### config.mk
export PLATFORM = ihp-sg13g2
export DESIGN_NAME = goboard_info_arbiter_flat
export DESIGN_NICKNAME = d
export VERILOG_FILES = /design/src/rtl/goboard_pkg.sv /design/src/rtl/goboard_info_arbiter_if.sv /design/src/rtl/goboard_rr_arb2.sv /design/src/rtl/goboard_info_arbiter.sv /design/src/flat_wrapper.sv
export SDC_FILE = /design/constraint.sdc
export NUM_CORES = 1
export LEC_CHECK = 0
export BUFFER_PORTS_ARGS = -buffer_cell sg13g2_buf_2
export CORE_MARGIN = 18
export CORE_UTILIZATION = 25
export DETAILED_ROUTE_END_ITERATION = 10
export GPL_TIMING_DRIVEN = 0
export PLACE_DENSITY = 0.51
export SLEW_MARGIN = 30
export SYNTH_ARGS = -nofsm -noshare
export SYNTH_HDL_FRONTEND = slang
export SYNTH_SLANG_ARGS = --single-unit
### constraint.sdc
create_clock -name sys_clk_in -period 1.31 [get_ports sys_clk_in]
set_input_delay 0.3275 -clock sys_clk_in [delete_from_list [all_inputs] [get_ports sys_clk_in]]
set_output_delay 0.3275 -clock sys_clk_in [all_outputs]
set_load 0.05 [all_outputs]
### src/rtl/goboard_pkg.sv
// Shared constants, FSM state type and helpers for the goboard info-text
// write path. Everything in the sys_clk_in domain imports this package.
package goboard_pkg;

  // Info-text RAM geometry: 512 character cells, one ASCII byte each.
  localparam int INFO_CELLS = 512;
  localparam int INFO_AW    = 9;

  // Value written to every cell by a screen clear.
  localparam logic [7:0] CHAR_SPACE = 8'h20;

  // Burst lengths are carried on 6 bits with 0 standing for 64, so the
  // remaining-count register needs one extra bit.
  localparam int LEN_W = 6;
  localparam int CNT_W = LEN_W + 1;

  typedef enum logic [1:0] {
    IDLE,
    BURST,
    CLEAR
  } state_t;

  // Expand a 6-bit burst length field into a character count (0 -> 64).
  function automatic logic [CNT_W-1:0] burst_count(input logic [LEN_W-1:0] len);
    return (len == '0) ? CNT_W'(64) : {1'b0, len};
  endfunction

endpackage

### src/rtl/goboard_info_arbiter_if.sv
// Bundle of the requester, clear and RAM write-port signals around the
// info-text arbiter. The slave modport is the arbiter's view; the master
// modport is the view of whatever drives the requests and watches the RAM port.
interface goboard_info_arbiter_if;
  import goboard_pkg::*;

  // Screen-clear sequencer
  logic                 clr_req_i;
  logic                 clr_busy_o;

  // Requester 0: game-log writer
  logic                 req0_i;
  logic [INFO_AW-1:0]   req0_addr_i;
  logic [LEN_W-1:0]     req0_len_i;
  logic                 grant0_o;
  logic [7:0]           char0_i;
  logic                 char0_valid_i;
  logic                 char0_ready_o;

  // Requester 1: status-line writer
  logic                 req1_i;
  logic [INFO_AW-1:0]   req1_addr_i;
  logic [LEN_W-1:0]     req1_len_i;
  logic                 grant1_o;
  logic [7:0]           char1_i;
  logic                 char1_valid_i;
  logic                 char1_ready_o;

  // Info-text RAM write port
  logic                 wea_o;
  logic [7:0]           ascii_o;
  logic [INFO_AW-1:0]   write_ram_addr_o;

  modport slave (
    input  clr_req_i,
    output clr_busy_o,
    input  req0_i, req0_addr_i, req0_len_i, char0_i, char0_valid_i,
    output grant0_o, char0_ready_o,
    input  req1_i, req1_addr_i, req1_len_i, char1_i, char1_valid_i,
    output grant1_o, char1_ready_o,
    output wea_o, ascii_o, write_ram_addr_o
  );

  modport master (
    output clr_req_i,
    input  clr_busy_o,
    output req0_i, req0_addr_i, req0_len_i, char0_i, char0_valid_i,
    input  grant0_o, char0_ready_o,
    output req1_i, req1_addr_i, req1_len_i, char1_i, char1_valid_i,
    input  grant1_o, char1_ready_o,
    input  wea_o, ascii_o, write_ram_addr_o
  );

endinterface

### src/rtl/goboard_rr_arb2.sv
// Two-way round-robin picker. The grant is combinational from the request
// lines; the last-grant register only moves when the caller strobes advance,
// so the owner of a tie flips exactly once per granted job.
module goboard_rr_arb2 (
  input  logic       clk,
  input  logic       rst_n,
  input  logic [1:0] req,
  input  logic       advance,
  output logic [1:0] grant
);

  // 1 means requester 1 was granted last, so requester 0 wins the first tie.
  logic last_grant;

  // Pick the sole requester, or the one not served last when both ask.
  always_comb begin
    // NOTE: assign a default before the case so every path drives grant and
    // no latch is inferred for the unlisted request patterns.
    grant = 2'b00;
    case (req)
      2'b01:   grant = 2'b01;
      2'b10:   grant = 2'b10;
      2'b11:   grant = last_grant ? 2'b01 : 2'b10;
      default: grant = 2'b00;
    endcase
  end

  // Remember who was served whenever the caller commits a grant.
  always_ff @(posedge clk or negedge rst_n) begin
    if (!rst_n) begin
      last_grant <= 1'b1;
    end else if (advance && (grant != 2'b00)) begin
      // NOTE: state registers use non-blocking assignment so every flop
      // samples pre-edge values and simulation matches the synthesized netlist.
      last_grant <= grant[1];
    end
  end

endmodule

### src/rtl/goboard_info_arbiter.sv
// Owns the single write port of the goboard info-text RAM. Two burst
// requesters share it round-robin; a screen-clear sequencer preempts both
// between jobs and fills all 512 cells with spaces, one per cycle.
module goboard_info_arbiter
  import goboard_pkg::*;
(
  input  logic                    sys_clk_in,
  input  logic                    arst_n_i,
  goboard_info_arbiter_if.slave   bus
);

  state_t             state;
  logic               grant0_q;
  logic               grant1_q;
  logic [INFO_AW-1:0] addr_cnt;
  logic [CNT_W-1:0]   rem_cnt;
  logic               pending;

  logic               wea_q;
  logic [7:0]         ascii_q;
  logic [INFO_AW-1:0] addr_q;

  logic [1:0]         arb_grant;
  logic               arb_advance;
  logic               rem_nz;
  logic               ready0;
  logic               ready1;
  logic               hs;
  logic [7:0]         hs_char;

  // A pending clear outranks both requesters, so the picker is only asked
  // to commit when IDLE has no clear waiting.
  assign arb_advance = (state == IDLE) && !pending;

  goboard_rr_arb2 u_rr_arb2 (
    .clk     (sys_clk_in),
    .rst_n   (arst_n_i),
    .req     ({bus.req1_i, bus.req0_i}),
    .advance (arb_advance),
    .grant   (arb_grant)
  );

  // The grant registers double as the one-hot burst owner; ready is offered
  // only to the owner and only while characters remain in its burst.
  assign rem_nz  = (rem_cnt != '0);
  assign ready0  = grant0_q & rem_nz;
  assign ready1  = grant1_q & rem_nz;
  assign hs      = (ready0 & bus.char0_valid_i) | (ready1 & bus.char1_valid_i);
  assign hs_char = grant1_q ? bus.char1_i : bus.char0_i;

  assign bus.grant0_o         = grant0_q;
  assign bus.grant1_o         = grant1_q;
  assign bus.char0_ready_o    = ready0;
  assign bus.char1_ready_o    = ready1;
  assign bus.clr_busy_o       = pending | (state == CLEAR);
  assign bus.wea_o            = wea_q;
  assign bus.ascii_o          = ascii_q;
  assign bus.write_ram_addr_o = addr_q;

  // Job FSM with its counters and the registered RAM write port. Reset
  // abandons any job; wea_q clears with it, so no partial write follows.
  always_ff @(posedge sys_clk_in or negedge arst_n_i) begin
    if (!arst_n_i) begin
      state    <= IDLE;
      grant0_q <= 1'b0;
      grant1_q <= 1'b0;
      addr_cnt <= '0;
      rem_cnt  <= '0;
      pending  <= 1'b0;
      wea_q    <= 1'b0;
      ascii_q  <= '0;
      addr_q   <= '0;
    end else begin
      wea_q   <= 1'b0;
      // A clear request is remembered in every state, including CLEAR itself,
      // where it re-arms one more full pass.
      pending <= pending | bus.clr_req_i;

      case (state)
        IDLE: begin
          if (pending) begin
            // Entering CLEAR consumes the pending flag, but a request arriving
            // in this very cycle must still be kept.
            state    <= CLEAR;
            addr_cnt <= '0;
            pending  <= bus.clr_req_i;
          end else if (arb_grant != 2'b00) begin
            state    <= BURST;
            grant0_q <= arb_grant[0];
            grant1_q <= arb_grant[1];
            addr_cnt <= arb_grant[1] ? bus.req1_addr_i : bus.req0_addr_i;
            rem_cnt  <= burst_count(arb_grant[1] ? bus.req1_len_i : bus.req0_len_i);
          end
        end

        BURST: begin
          if (hs) begin
            wea_q    <= 1'b1;
            ascii_q  <= hs_char;
            addr_q   <= addr_cnt;
            addr_cnt <= addr_cnt + 1'b1;
            rem_cnt  <= rem_cnt - 1'b1;
            if (rem_cnt == CNT_W'(1)) begin
              state    <= IDLE;
              grant0_q <= 1'b0;
              grant1_q <= 1'b0;
            end
          end
        end

        CLEAR: begin
          wea_q    <= 1'b1;
          ascii_q  <= CHAR_SPACE;
          addr_q   <= addr_cnt;
          addr_cnt <= addr_cnt + 1'b1;
          if (addr_cnt == INFO_AW'(INFO_CELLS - 1)) begin
            state <= IDLE;
          end
        end

        default: state <= IDLE;
      endcase
    end
  end

endmodule

### src/flat_wrapper.sv
// flat-port wrapper written by rule: the top's interface ports become plain ports
module goboard_info_arbiter_flat import goboard_pkg::*;
  (sys_clk_in, arst_n_i, bus_clr_req_i, bus_clr_busy_o, bus_req0_i, bus_req0_addr_i, bus_req0_len_i, bus_char0_i, bus_char0_valid_i, bus_grant0_o, bus_char0_ready_o, bus_req1_i, bus_req1_addr_i, bus_req1_len_i, bus_char1_i, bus_char1_valid_i, bus_grant1_o, bus_char1_ready_o, bus_wea_o, bus_ascii_o, bus_write_ram_addr_o);
  goboard_info_arbiter_if bus_i ();
  input  logic sys_clk_in;
  input  logic arst_n_i;
  input wire logic [$bits(bus_i.clr_req_i)-1:0] bus_clr_req_i;
  output wire logic [$bits(bus_i.clr_busy_o)-1:0] bus_clr_busy_o;
  input wire logic [$bits(bus_i.req0_i)-1:0] bus_req0_i;
  input wire logic [$bits(bus_i.req0_addr_i)-1:0] bus_req0_addr_i;
  input wire logic [$bits(bus_i.req0_len_i)-1:0] bus_req0_len_i;
  input wire logic [$bits(bus_i.char0_i)-1:0] bus_char0_i;
  input wire logic [$bits(bus_i.char0_valid_i)-1:0] bus_char0_valid_i;
  output wire logic [$bits(bus_i.grant0_o)-1:0] bus_grant0_o;
  output wire logic [$bits(bus_i.char0_ready_o)-1:0] bus_char0_ready_o;
  input wire logic [$bits(bus_i.req1_i)-1:0] bus_req1_i;
  input wire logic [$bits(bus_i.req1_addr_i)-1:0] bus_req1_addr_i;
  input wire logic [$bits(bus_i.req1_len_i)-1:0] bus_req1_len_i;
  input wire logic [$bits(bus_i.char1_i)-1:0] bus_char1_i;
  input wire logic [$bits(bus_i.char1_valid_i)-1:0] bus_char1_valid_i;
  output wire logic [$bits(bus_i.grant1_o)-1:0] bus_grant1_o;
  output wire logic [$bits(bus_i.char1_ready_o)-1:0] bus_char1_ready_o;
  output wire logic [$bits(bus_i.wea_o)-1:0] bus_wea_o;
  output wire logic [$bits(bus_i.ascii_o)-1:0] bus_ascii_o;
  output wire logic [$bits(bus_i.write_ram_addr_o)-1:0] bus_write_ram_addr_o;
  assign bus_i.clr_req_i = bus_clr_req_i;
  assign bus_clr_busy_o = bus_i.clr_busy_o;
  assign bus_i.req0_i = bus_req0_i;
  assign bus_i.req0_addr_i = bus_req0_addr_i;
  assign bus_i.req0_len_i = bus_req0_len_i;
  assign bus_i.char0_i = bus_char0_i;
  assign bus_i.char0_valid_i = bus_char0_valid_i;
  assign bus_grant0_o = bus_i.grant0_o;
  assign bus_char0_ready_o = bus_i.char0_ready_o;
  assign bus_i.req1_i = bus_req1_i;
  assign bus_i.req1_addr_i = bus_req1_addr_i;
  assign bus_i.req1_len_i = bus_req1_len_i;
  assign bus_i.char1_i = bus_char1_i;
  assign bus_i.char1_valid_i = bus_char1_valid_i;
  assign bus_grant1_o = bus_i.grant1_o;
  assign bus_char1_ready_o = bus_i.char1_ready_o;
  assign bus_wea_o = bus_i.wea_o;
  assign bus_ascii_o = bus_i.ascii_o;
  assign bus_write_ram_addr_o = bus_i.write_ram_addr_o;
  goboard_info_arbiter u_core (.sys_clk_in(sys_clk_in), .arst_n_i(arst_n_i), .bus(bus_i));
endmodule
# --- Yosys cells after proc, flatten, opt, wreduce, memory -nomap -nowiden ---
# Cells that the tools add are included.
op_classes:
  n_addsub: 2
  eq_ne: 13
  mux: 36
  bitwise: 7
  reduce_logical: 15
op_table:
  columns: ["op", "count"]
  rows:
  - ["2-to-1 mux 9 bit", 5]
  - ["2-to-1 mux 7 bit", 4]
  - ["case mux 9 bit (3 select lines)", 1]
  - ["case mux 9 bit (2 select lines)", 1]
  - ["2-to-1 mux 8 bit", 2]
  - ["case mux 8 bit (2 select lines)", 1]
  - ["case mux 7 bit (2 select lines)", 1]
  - ["2-to-1 mux 2 bit", 6]
  - ["case mux 2 bit (3 select lines)", 2]
  - ["adder 9 x 1 -> 9 bit, second input constant", 1]
  - ["== test 9 bit, second input constant", 1]
  - ["2-to-1 mux 1 bit", 9]
  - ["AND reduction 4 bit", 2]
  - ["== test 7 x 1 -> 1 bit, second input constant", 1]
  - ["nonzero test 7 bit", 1]
  - ["subtractor 7 x 1 -> 7 bit, second input constant", 1]
  - ["== test 2 bit, second input constant", 3]
  - ["logical NOT 6 bit", 1]
  - ["2-to-1 mux 6 bit", 1]
  - ["inequality test 2 bit, second input constant", 3]
  - ["case mux 1 bit (2 select lines)", 3]
  - ["nonzero test 2 bit", 3]
  - ["AND reduction 5 bit", 1]
  - ["AND 1 bit", 4]
  - ["10 further kinds", 15]
totals:
  regBits: 40
  inputBits: 53
  out_inout_bits: 23
  elab_cells: 83

# --- Depth between registers and ports, before layout ---
logic_depth:
  depth_word: 8
  depth_mapped: 8
  ltp_nobuf: 5

# --- Hierarchy ---
# A second synthesis with hierarchy kept.
hier_totals:
  cells_unflattened: 282
  area_unflattened_um2: 4288.9
by_module_without_submodules:
  columns: ["mod", "n_inst", "cells_per_inst", "area_each_um2", "seq_area_each_um2"]
  rows:
  - ["goboard_info_arbiter", 1, 274, 4180.0, 1910.6]
  - ["goboard_rr_arb2", 1, 8, 108.9, 49.0]

# --- Worst setup path before layout ---
# OpenSTA, ideal clock, no wires.
synth_path:
  kind: "reg2reg"
  start: "register u_core.grant1_q, in the netlist u_core.bus.grant1_o"
  end: "register u_core.rem_cnt[4]"
  setup_time_ps: 122
  arrival_time_ps: 1107
  required_ps: 1188
  setup_slack_ps: 80
  stages_incl_launch_ff: 9
  path_buffers: 3
  synth_period_minus_slack_ps: 1230
  path_cell_list: "dfrbpq_1 -> buf_2 -> a22oi_1 -> a21oi_2 -> a22oi_1 -> buf_2 -> buf_8 -> o21ai_1 -> o21ai_1"
synth_via:
  elab_chain_cells: 5
synth_rtl:
  columns: ["item", "line", "text"]
  rows:
  - ["from (decl)", "goboard_info_arbiter.sv:14", "logic grant1_q;"]
  - ["from (signal assigned)", "goboard_info_arbiter.sv:90", "grant1_q <= arb_grant[1];"]
  - ["AND 1 bit", "goboard_info_arbiter.sv:47", "assign ready1 = grant1_q & rem_nz;"]
  - ["AND 1 bit", "goboard_info_arbiter.sv:48", "assign hs = (ready0 & bus.char0_valid_i) | (ready1 & bus.char1_valid_i);"]
  - ["OR 1 bit", "goboard_info_arbiter.sv:48", null]
  - ["inequality test 2 x 1 -> 1 bit (no source line)", null, null]
  - ["AND reduction 4 bit (no source line)", null, null]
  - ["to (signal assigned)", "goboard_info_arbiter.sv:92", "rem_cnt <= burst_count(arb_grant[1] ? bus.req1_len_i : bus.req0_len_i);"]
  - ["to (signal assigned)", "goboard_info_arbiter.sv:102", "rem_cnt <= rem_cnt - 1'b1;"]
  - ["to (decl)", "goboard_info_arbiter.sv:16", "logic [CNT_W-1:0] rem_cnt;"]
# No other way between the ends.
# A chain may end at the register's enable or synchronous reset.

# --- Worst setup path after layout ---
layout_path:
  start: "register u_core.rem_cnt[2]"
  end: "output port bus_char0_ready_o"
layout_via:
  elab_chain_cells: 2
layout_rtl:
  columns: ["item", "line", "text"]
  rows:
  - ["nonzero test 7 bit", "goboard_info_arbiter.sv:45", "assign rem_nz = (rem_cnt != '0);"]
  - ["AND 1 bit", "goboard_info_arbiter.sv:46", "assign ready0 = grant0_q & rem_nz;"]
  - ["to (decl)", "flat_wrapper.sv:15", "output wire logic [$bits(bus_i.char0_ready_o)-1:0] bus_char0_ready_o;"]
# No other way between the ends.

==> results.tsv <==
stage	metric	value	unit
outcome	outcome	finished clean	
clock_network	CTS sink cnt	40	
timing	fin crit share	97.3	%
timing	RSZ-0062 raised after global routing	yes	
timing	Max Clk Rate	785	MHz
grt	first-pass GRT wire length	15400	µm
critical_path	r2r setup slk	0.07	ns
grt	vias in the first global route	2231	
floorplanning	DIE WIDTH	165	µm
synthesis	xor/xnor share of the synthesized area	0	%
timing	max-slew headroom at the worst pin	86.0	%
run	Max-cap violations	0	
floorplanning	initial core utilization	26.0	%
critical_path	r2r startpoint	u_core.rem_cnt[2]	
synthesis	post-synthesis simple-gate area fraction	16.1	%
synthesis	sequential share of the synthesized area	47.0	%
grt	gr busiest metal	Metal2	
drt	WL Metal4	132	µm
power	Clk pwr share	12.3	%
grt	Metal3 GRT Util	8.01	%
synthesis	Mean Syn Cell Area	16.7	µm²
synthesis	Synth top area share	47.0	%
finish	antenna fix cells	0	
finish	synthesis-to-finish area growth	34.0	%
grt	antenna violations before repair	0	
synthesis	FF+latch count, synth	40	
timing	Final Max Slew Viols	0	
timing	final hold slack	0.260	ns
grt	largest net degree at the start of global routing	9	
clock_network	H-tree Lvls	3	
critical_path	crit path kind	register to output port	
drt	drt first pass iters	4	
floorplanning	core box area	0.0160	mm²
synthesis	largest cells by area after synthesis	dfrbpq_1 47%, mux2_1 10%, o21ai_1 7.6%	
place	GP Congestion	0.530	
grt	Metal4 Usage GRT	0	%
drt	vias	2166	
grt	gr ovfl total	0	
synthesis	Yosys top cell by area	dfrbpq_1	
critical_path	critical path data arrival time	0.95	ns
timing	Clock Skew	0.00557	ns
place	pre-CTS WS	-0.441	ns
timing	Fin. Hold Viols	0	
synthesis	largest family of logic cells by synthesized area	compound AO/OA/AOI/OAI gates	
critical_path	CP Launch Point	u_core.rem_cnt[2]	
place	placed insts	345	
clock_network	CTS tree	done	
synthesis	post-synthesis compound-gate area fraction	20.1	%
timing	Period minus WS final	1.27	ns
clock_network	clk buf depth	2	
place	PortBufs	75	
clock_network	worst skew pair latency	0.23	ns
timing	final setup fails	0	
worst_hold_path	hold path startpoint	bus_clr_req_i	
synthesis	Synth Net Count	303	
drt	ANT nets after route	0	
synthesis	Yosys cell types	28	
drt	vias per std cell	5.85	
floorplanning	Die ar.	0.0273	mm²
drt	drc violations	0	
critical_path	Critical Path Fanout Max	3	
timing	max-fanout violation count	0	
synthesis	mux share of post-synthesis cell area	10.4	%
finish	final std cells w/o fill	370	
grt	Tot GR Track Use	5.16	%
grt	GR Util Metal2	13.2	%
critical_path	Worst Setup Start Kind	register	
power	sw power	0.00129	W
power	pwr/cell area	778	mW/mm²
floorplanning	num rows	33	
clock_network	TritonCTS buffer count	9	
timing	Worst Tran Pin Value	0.351	ns
drt	Metal3 wire len	4620	µm
drt	DRT iter0 DRCs	110	
clock_network	CTS Hold Buffers Added	0	
timing	setup ws final	0.0360	ns
power	maximum VDD drop	0.00800	V
clock_network	CTS root buf	buf_4	
drt	DRT Metal2 WL	5800	µm
power	internal power	0.00306	W
finish	nets	425	
synthesis	Synth Warn #	1	
power	Sw Ratio	29.6	%
power	Power Total	0.00435	W
power	Logic pwr share	33.2	%
drt	Routed WL	10600	µm
floorplanning	IO Count	76	
finish	layout cell share with drive strength beyond 1	34.1	%
power	Flop pwr share	54.6	%
drt	WL/cell	28.5	µm
clock_network	CTS clk-pin slew, worst paths	0.04	ns
place	hpwl dp	8110	µm
worst_hold_path	HP Class	input pin to register	
power	Static Leak	685	nW
critical_path	CP required	0.98	ns
floorplanning	Die Span Y	165	µm
synthesis	Cells after Synth	250	
floorplanning	TAP cells	0	
critical_path	crit end category	output port	
synthesis	Cell Area, Synth	0.00417	mm²
kinds of logic (layout without fill, tap and decap cells):
| group | count (synthesis) | in the layout |
|---|---|---|
| AOI/OAI and AO/OA | 84 | 84 |
| buffers and inverters | 28 | 148 |
| muxes | 24 | 24 |
| and+or+nand+nor | 74 | 74 |
| DFF | 40 | 40 |
cells in the mapped netlist:
cell / count
dfrbpq_1: 40
o21ai_1: 35
a21oi_1: 25
mux2_1: 24
nor3_1: 15
nor2_1: 14
inv_1: 13
nor2b_1: 13
a22oi_1: 10
a21o_1: 9
nand2_1: 9
and2_1: 6
buf_2: 6
buf_1: 4
buf_8: 4
nand2b_1: 4
a221oi_1: 3
a21oi_2: 2
and4_1: 2
nand3_1: 2
or2_1: 2
or4_1: 2
and3_1: 1
buf_4: 1
nand4_1: 1
nor2_2: 1
nor4_1: 1
nor4_2: 1
cell usage in the layout, fill, tap and decap left out, types with 2 or more instances in the layout:
cell,count
nor2_1,14
nor3_1,14
a22oi_1,10
a221oi_1,3
buf_1,26
inv_1,13
buf_4,15
nor2b_2,2
a21oi_2,3
or2_1,2
nand3_1,2
and4_1,2
buf_8,14
and2_1,6
or4_1,2
a21oi_1,24
nand2b_1,4
mux2_1,24
nor2b_1,11
o21ai_1,35
buf_2,77
a21o_1,8
dfrbpq_2,7
dfrbpq_1,33
buf_16,3
nand2_1,8
power groups by stage:
stage / logic (W) / clock network, W / registers, W
floorplan: 0.000579 / 0 / 0.00259
global placement: 0.00117 / 0 / 0.00237
detailed placement: 0.00121 / 0 / 0.00238
CTS: 0.00136 / 0.000552 / 0.00237
global route: 0.00156 / 0.000607 / 0.00241
finish: 0.00144 / 0.000533 / 0.00237
critical path, stage by stage (launching register included):
cell and delay (ns):
dfrbpq_2 0.20, nor4_2 0.24, nand2_2 0.09, and2_1 0.09, buf_4 0.10
through the flow:
step	util, %	TNS, ns	instance area [µm²]
3_3_place_gp	30.2	-2.23	4850
5_1_grt	34.8	-0.155	5590
3_5_place_dp	31.1	-10.88	5000
2_1_floorplan	-	0	4170
6_report	34.8	0	5590
4_1_cts	33.4	0	5370
registers in the layout (all words and copies together) (netlist names):
register / flops
u_core.addr_cnt: 9
u_core.bus.ascii_o: 8
u_core.bus.grant0_o: 1
u_core.bus.grant1_o: 1
u_core.bus.wea_o: 1
u_core.bus.write_ram_addr_o: 9
u_core.pending: 1
u_core.rem_cnt: 7
u_core.state: 2
u_core.u_rr_arb2.last_grant: 1
area by class of cell:
class	count	area (µm²)
inverters	13	70.8
repair buffers	114	1220
plain buffers	12	225
clock buffers	9	131
multi-input cells	182	1970
fillers	1077	10500
flip-flops and latches	40	1970
worst paths after layout:
path,cells past startpoint,end
hold / removal,2,u_core.pending
setup reg to reg,8,u_core.addr_cnt[7]
min in group asynchronous,2,u_core.state[1]
max in group asynchronous,3,u_core.bus.wea_o
hold reg to reg,2,u_core.bus.ascii_o[5]
setup / recovery,4,bus_char0_ready_o
what timing repair did:
item / CTS / global route
pin swaps: 5 / 7
gates resized for setup: 45 / 16
endpoints found under the setup margin: 39 / 27
setup buffers: 8 / 11
gates cloned: 0 / 0
routing by layer:
layer / vias up / share of wire [%]
Metal1: 1169 / -
Metal2: 965 / 55
Metal3: 32 / 44
Metal4: 0 / 1.3
Metal5: - / 0
(Power assumes the default switching activity.)
